`config.mk`:
```
export PLATFORM = ihp-sg13g2
export DESIGN_NAME = gr_file_mp
export DESIGN_NICKNAME = d
export VERILOG_FILES = /design/src/rtl/lib_cpu_pkg.sv /design/src/rtl/gr_file_mp_scoreboard.sv /design/src/rtl/gr_file_mp.sv
export SDC_FILE = /design/constraint.sdc
export NUM_CORES = 2
export LEC_CHECK = 0
export BUFFER_PORTS_ARGS = -buffer_cell sg13g2_buf_2
export CAP_MARGIN = 30
export CELL_PAD_IN_SITES_DETAIL_PLACEMENT = 0
export CELL_PAD_IN_SITES_GLOBAL_PLACEMENT = 2
export CORE_MARGIN = 25
export CORE_UTILIZATION = 42
export CTS_CLUSTER_DIAMETER = 120
export CTS_CLUSTER_SIZE = 8
export DETAILED_ROUTE_END_ITERATION = 6
export PLACE_DENSITY = 0.95
export SLEW_MARGIN = 20
export SYNTH_ARGS = -nofsm -noshare
export SYNTH_HDL_FRONTEND = slang
export SYNTH_SLANG_ARGS = --single-unit
```
`constraint.sdc`:
```
create_clock -name clk -period 14.6 [get_ports clk]
set_input_delay 1.46 -clock clk [delete_from_list [all_inputs] [get_ports clk]]
set_output_delay 1.46 -clock clk [all_outputs]
set_load 0.05 [all_outputs]
```
`src/rtl/lib_cpu_pkg.sv`:
```
// lib_cpu: shared CPU defaults and types (register width, register count, index/word types)
package lib_cpu;
  localparam int XLEN_DEF = 32;
  localparam int NREG_DEF = 16;
  typedef logic [3:0] reg_idx_t;
  typedef logic [31:0] word_t;
endpackage

```
`src/rtl/gr_file_mp_scoreboard.sv`:
```
// gr_scoreboard: per-register busy bits, set by issue (iss_en/iss_rd), cleared by writes (w_en/rd); outputs busy vector and busy_any
module gr_scoreboard
  import lib_cpu::*;
#(
  parameter int NREG = NREG_DEF,
  parameter int NWR = 2,
  localparam int AW = $clog2(NREG)
) (
  input  logic              clk,
  input  logic              reset,
  input  logic [NWR-1:0]    w_en,
  input  logic [NWR*AW-1:0] rd,
  input  logic              iss_en,
  input  logic [AW-1:0]     iss_rd,
  output logic [NREG-1:0]   busy,
  output logic              busy_any
);
  logic [NREG-1:0] busy_q, busy_d;
  always_comb begin
    busy_d = busy_q;
    for (int i = 0; i < NWR; i++) if (w_en[i]) busy_d[rd[i*AW +: AW]] = 1'b0;
    if (iss_en) busy_d[iss_rd] = 1'b1;
    busy_d[0] = 1'b0;
  end
  always_ff @(posedge clk or posedge reset)
    if (reset) busy_q <= '0;
    else busy_q <= busy_d;
  assign busy = busy_q;
  assign busy_any = |busy_q;
endmodule

```
`src/rtl/gr_file_mp.sv`:
```
// gr_file_mp: multi-port register file with write bypass and busy scoreboard; in: clk reset w_en rd x_rd rs iss_en iss_rd, out: x_rs rs_busy busy_any
module gr_file_mp
  import lib_cpu::*;
#(
  parameter int XLEN = XLEN_DEF,
  parameter int NREG = NREG_DEF,
  parameter int NRD = 2,
  parameter int NWR = 2,
  parameter int BYPASS = 1,
  localparam int AW = $clog2(NREG)
) (
  input  logic                clk,
  input  logic                reset,
  input  logic [NWR-1:0]      w_en,
  input  logic [NWR*AW-1:0]   rd,
  input  logic [NWR*XLEN-1:0] x_rd,
  input  logic [NRD*AW-1:0]   rs,
  output logic [NRD*XLEN-1:0] x_rs,
  output logic [NRD-1:0]      rs_busy,
  input  logic                iss_en,
  input  logic [AW-1:0]       iss_rd,
  output logic                busy_any
);
  logic [XLEN-1:0] regs_q [NREG];
  logic [XLEN-1:0] regs_d [NREG];
  logic [NREG-1:0] busy;
  always_comb begin
    regs_d = regs_q;
    for (int i = 0; i < NWR; i++) if (w_en[i]) regs_d[rd[i*AW +: AW]] = x_rd[i*XLEN +: XLEN];
    regs_d[0] = '0;
  end
  always_ff @(posedge clk or posedge reset)
    if (reset) regs_q <= '{default: '0};
    else regs_q <= regs_d;
  for (genvar j = 0; j < NRD; j++) begin : g_rd
    logic [AW-1:0] idx;
    assign idx = rs[j*AW +: AW];
    assign x_rs[j*XLEN +: XLEN] = reset ? '0 : (BYPASS != 0) ? regs_d[idx] : regs_q[idx];
    assign rs_busy[j] = busy[idx];
  end
  gr_scoreboard #(.NREG(NREG), .NWR(NWR)) u_sb (
    .clk(clk),
    .reset(reset),
    .w_en(w_en),
    .rd(rd),
    .iss_en(iss_en),
    .iss_rd(iss_rd),
    .busy(busy),
    .busy_any(busy_any)
  );
endmodule

```
==> results.py <==
metrics = {
    "critical_path": {
        "end_kind": "primary output",
        "rr_endpoint": "regs_q[95]",
        "crit_required_ps": 13140,
        "reg2reg_slack_ps": 13850,
        "path_common_cell": "buf_1",
        "slowest_delay_ps": 450,
        "crit_path_top_delay_cell": "nor4_1",
        "cp_max_fo": 8,
        "crit_arrival_ps": 4460,
        "rr_startpoint": "regs_q[95]",
        "critical_path_buf_inv_count": 6,
        "cpLargestDelayFamily": "buffers and inverters",
        "crit_chain": "buf_2 > buf_1 > nand2b_1 > buf_1 > or2_1 > buf_1 > buf_1 > a221oi_1 > a21o_1 > nor2_1 > nor4_1 > nor4_1 > buf_2",
        "crit_type": "primary input to primary output",
        "reg2reg_depth": 4,
        "startpoint_type": "primary input",
    },
    "pwr": {
        "p_clk_frac": 0.285,
        "p_comb_frac": 0.197,
        "power_density_nw_per_um2": 68.5,
        "peakVddDrop_mv": 1.45,
        "p_leak_nw": 5400,
        "p_int_w": 0.00341,
        "switching_share": 0.237,
        "seqPwrFrac": 0.518,
        "p_sw_w": 0.00106,
    },
    "synth": {
        "yosys_register_bits": 495,
        "synth_nets": 4128,
        "postSynthAreaPerCell_um2": 15.4,
        "synthMuxAreaShare": 0.0966,
        "synth_top_area_share": 0.391,
        "synth.most_common_cell": "nor2_1",
        "synth_cell_types": 37,
        "synth_commonest_cells": "nor2_1 (519), dfrbpq_1 (495), a221oi_1 (309), a21oi_1 (281)",
        "synthSimpleGateAreaFrac": 0.211,
        "yosys_warnings": 1,
        "syn_inst": 4039,
        "ys.flop_type": "dfrbpq_1",
        "synthTopCellsByArea": "dfrbpq_1 (39%), mux2_1 (8.2%), a221oi_1 (7.2%)",
        "yosysSeqAreaShare": 0.391,
        "synth_comb_area_leader": "simple AND/OR/NAND/NOR gates",
        "syn_area_um2": 62100,
        "synth_top_cell_by_area": "dfrbpq_1",
        "synth-xor-area-share": 0,
        "synth_compound_area_frac": 0.190,
    },
    "detailed_routing": {
        "drcViolationCount": 0,
        "vias": 36900,
        "ant_nets": 0,
        "routed_wl_um": 228000,
        "post_drt_via_cell_ratio": 8.53,
        "dr.pass1.iters": 6,
        "drt_iter0_markers": 4438,
        "post_drt_wl_per_cell_um": 52.7,
    },
    "clocking": {
        "clk_latency_ps": 330,
        "clk_path_buf_depth": 3,
        "root_buffer": "buf_16",
        "cts_hold_buf": 0,
        "cts-resized-gates": 0,
        "cts_buffers": 80,
        "cts_setup_buffers": 0,
        "clock-sinks": 495,
        "path_clk_slew_ps": 20,
        "htreeDepth": 4,
        "cts_tree": "done",
    },
    "worst_hold_path": {
        "min_path_cells": 2,
        "hold_path_class": "flip-flop to flip-flop",
        "min_from": "u_sb.busy[1]",
        "hold_path_end": "u_sb.busy[1]",
    },
    "die": {
        "core_area_um2": 146000,
        "die_area_um2": 189000,
        "pin_count": 156,
        "die_h_um": 434,
        "tap_cells": 0,
        "rows": 101,
        "die_width_um": 434,
        "initial_core_util": 0.424,
    },
    "run_status": {
        "run_status": "finished, violations left",
        "failed_checks": "fanout limit",
    },
    "grt": {
        "grt_max_degree": 17,
        "grt_overflow": 0,
        "antenna_found_initial": 0,
        "groute.usage.overall": 0.151,
        "grt_pass1_wl_um": 313000,
        "grt_pass1_vias": 34300,
    },
    "placement": {
        "place_congestion": 0.614,
        "placedCellCount": 4243,
        "io_buffers": 155,
        "dp_hpwl_um": 177000,
    },
    "sta": {
        "drv_slew": 0,
        "fin_crit_sh": 0.405,
        "max_freq_ghz": 0.169,
        "relSlewSlack": 0.322,
        "fin_tns_setup_ps": 0,
        "skew_ps": 0,
        "drv_fanout": 1,
        "tightest_slew_ps": 1700,
        "setup_violations": 0,
        "rsz0062_at_grt": "no",
        "hold-worst-slack_ps": 322,
        "hold_violations": 0,
        "finalCriticalPeriod_ps": 5920,
    },
    "cells_and_area": {
        "n_antenna_cell": 0,
        "drive_gt1_frac": 0.0659,
        "nets": 4414,
        "fin_cells": 4326,
        "syn2layout_area_growth_pct": 5.24,
    },
    "run": {
        "maxCapViolations": 0,
    },
}
## worst min-delay path, delay by kind of cell (launching register included)
| family | cells | cell delay (ps) |
|---|---|---|
| DFF | 1 | 190 |
| and+or+nand+nor | 1 | 50 |
| AOI/OAI and AO/OA | 1 | 40 |
## flip-flops by register name, summed over array words and instances (netlist names)
signal,flops
regs_q,480
u_sb.busy,15
## kinds of logic after synthesis
family          Yosys count
mux                     304
compound gates         1066
buf+inv                 689
flops                   495
simple gates           1485
## placed cells by master (no fill, tap or decap), types with 65 or more instances in the layout
cell type	count
a22oi_1	162
nand3_1	147
nand2b_1	65
mux2_1	280
nor3_1	134
a221oi_1	309
buf_1	579
a21oi_1	281
inv_1	156
dfrbpq_1	495
and2_1	109
nor4_1	72
buf_2	155
nor2_1	519
buf_16	82
nand2_1	189
o21ai_1	280
## layout make-up
cell class | instances | area [um^2]
Inverter | 159 | 871
Multi-Input combinational cell | 2855 | 30900
Timing Repair Buffer | 734 | 5610
Clock buffer | 82 | 3720
Clock inverter | 1 | 10.9
Fill cell | 8913 | 81100
Sequential cell | 495 | 24200
## metal layers
| layer | wire [um] | vias up | global-route usage |
|---|---|---|---|
| Metal5 | 5220 | - | 0.00792 |
| Metal4 | 27600 | 329 | 0.0212 |
| Metal3 | 106000 | 3237 | 0.257 |
| Metal1 | - | 15600 | - |
| Metal2 | 88900 | 17800 | 0.325 |
## power by group through the flow
stage          clock (W)  combinational (W)  sequential (W)
2_1_floorplan          0           0.000624         0.00237
3_3_place_gp           0           0.000834         0.00232
3_5_place_dp           0           0.000844         0.00233
4_1_cts          0.00125           0.000850         0.00232
5_1_grt          0.00131           0.000938         0.00233
6_report         0.00127           0.000880         0.00232
## through the flow
stage	util	cell area, um^2	power [W]	setup slack, ps
3_5_place_dp	0.421	61600	0.00317	8760
5_1_grt	0.446	65300	0.00458	8590
4_1_cts	0.446	65300	0.00442	8770
3_3_place_gp	0.421	61600	0.00316	8700
2_1_floorplan	-	62100	0.00300	2780
6_report	0.446	65300	0.00447	8680
## worst max path at each step
stage / from / end / depth (start not counted)
CTS: rs[0] / x_rs[17] / 9
global route: rs[0] / x_rs[13] / 12
detailed placement: rs[0] / x_rs[17] / 9
global placement: rs[0] / x_rs[17] / 9
floorplan: reset / x_rs[56] / 5
finish: rd[3] / x_rs[34] / 13
(Power assumes the default switching activity.)
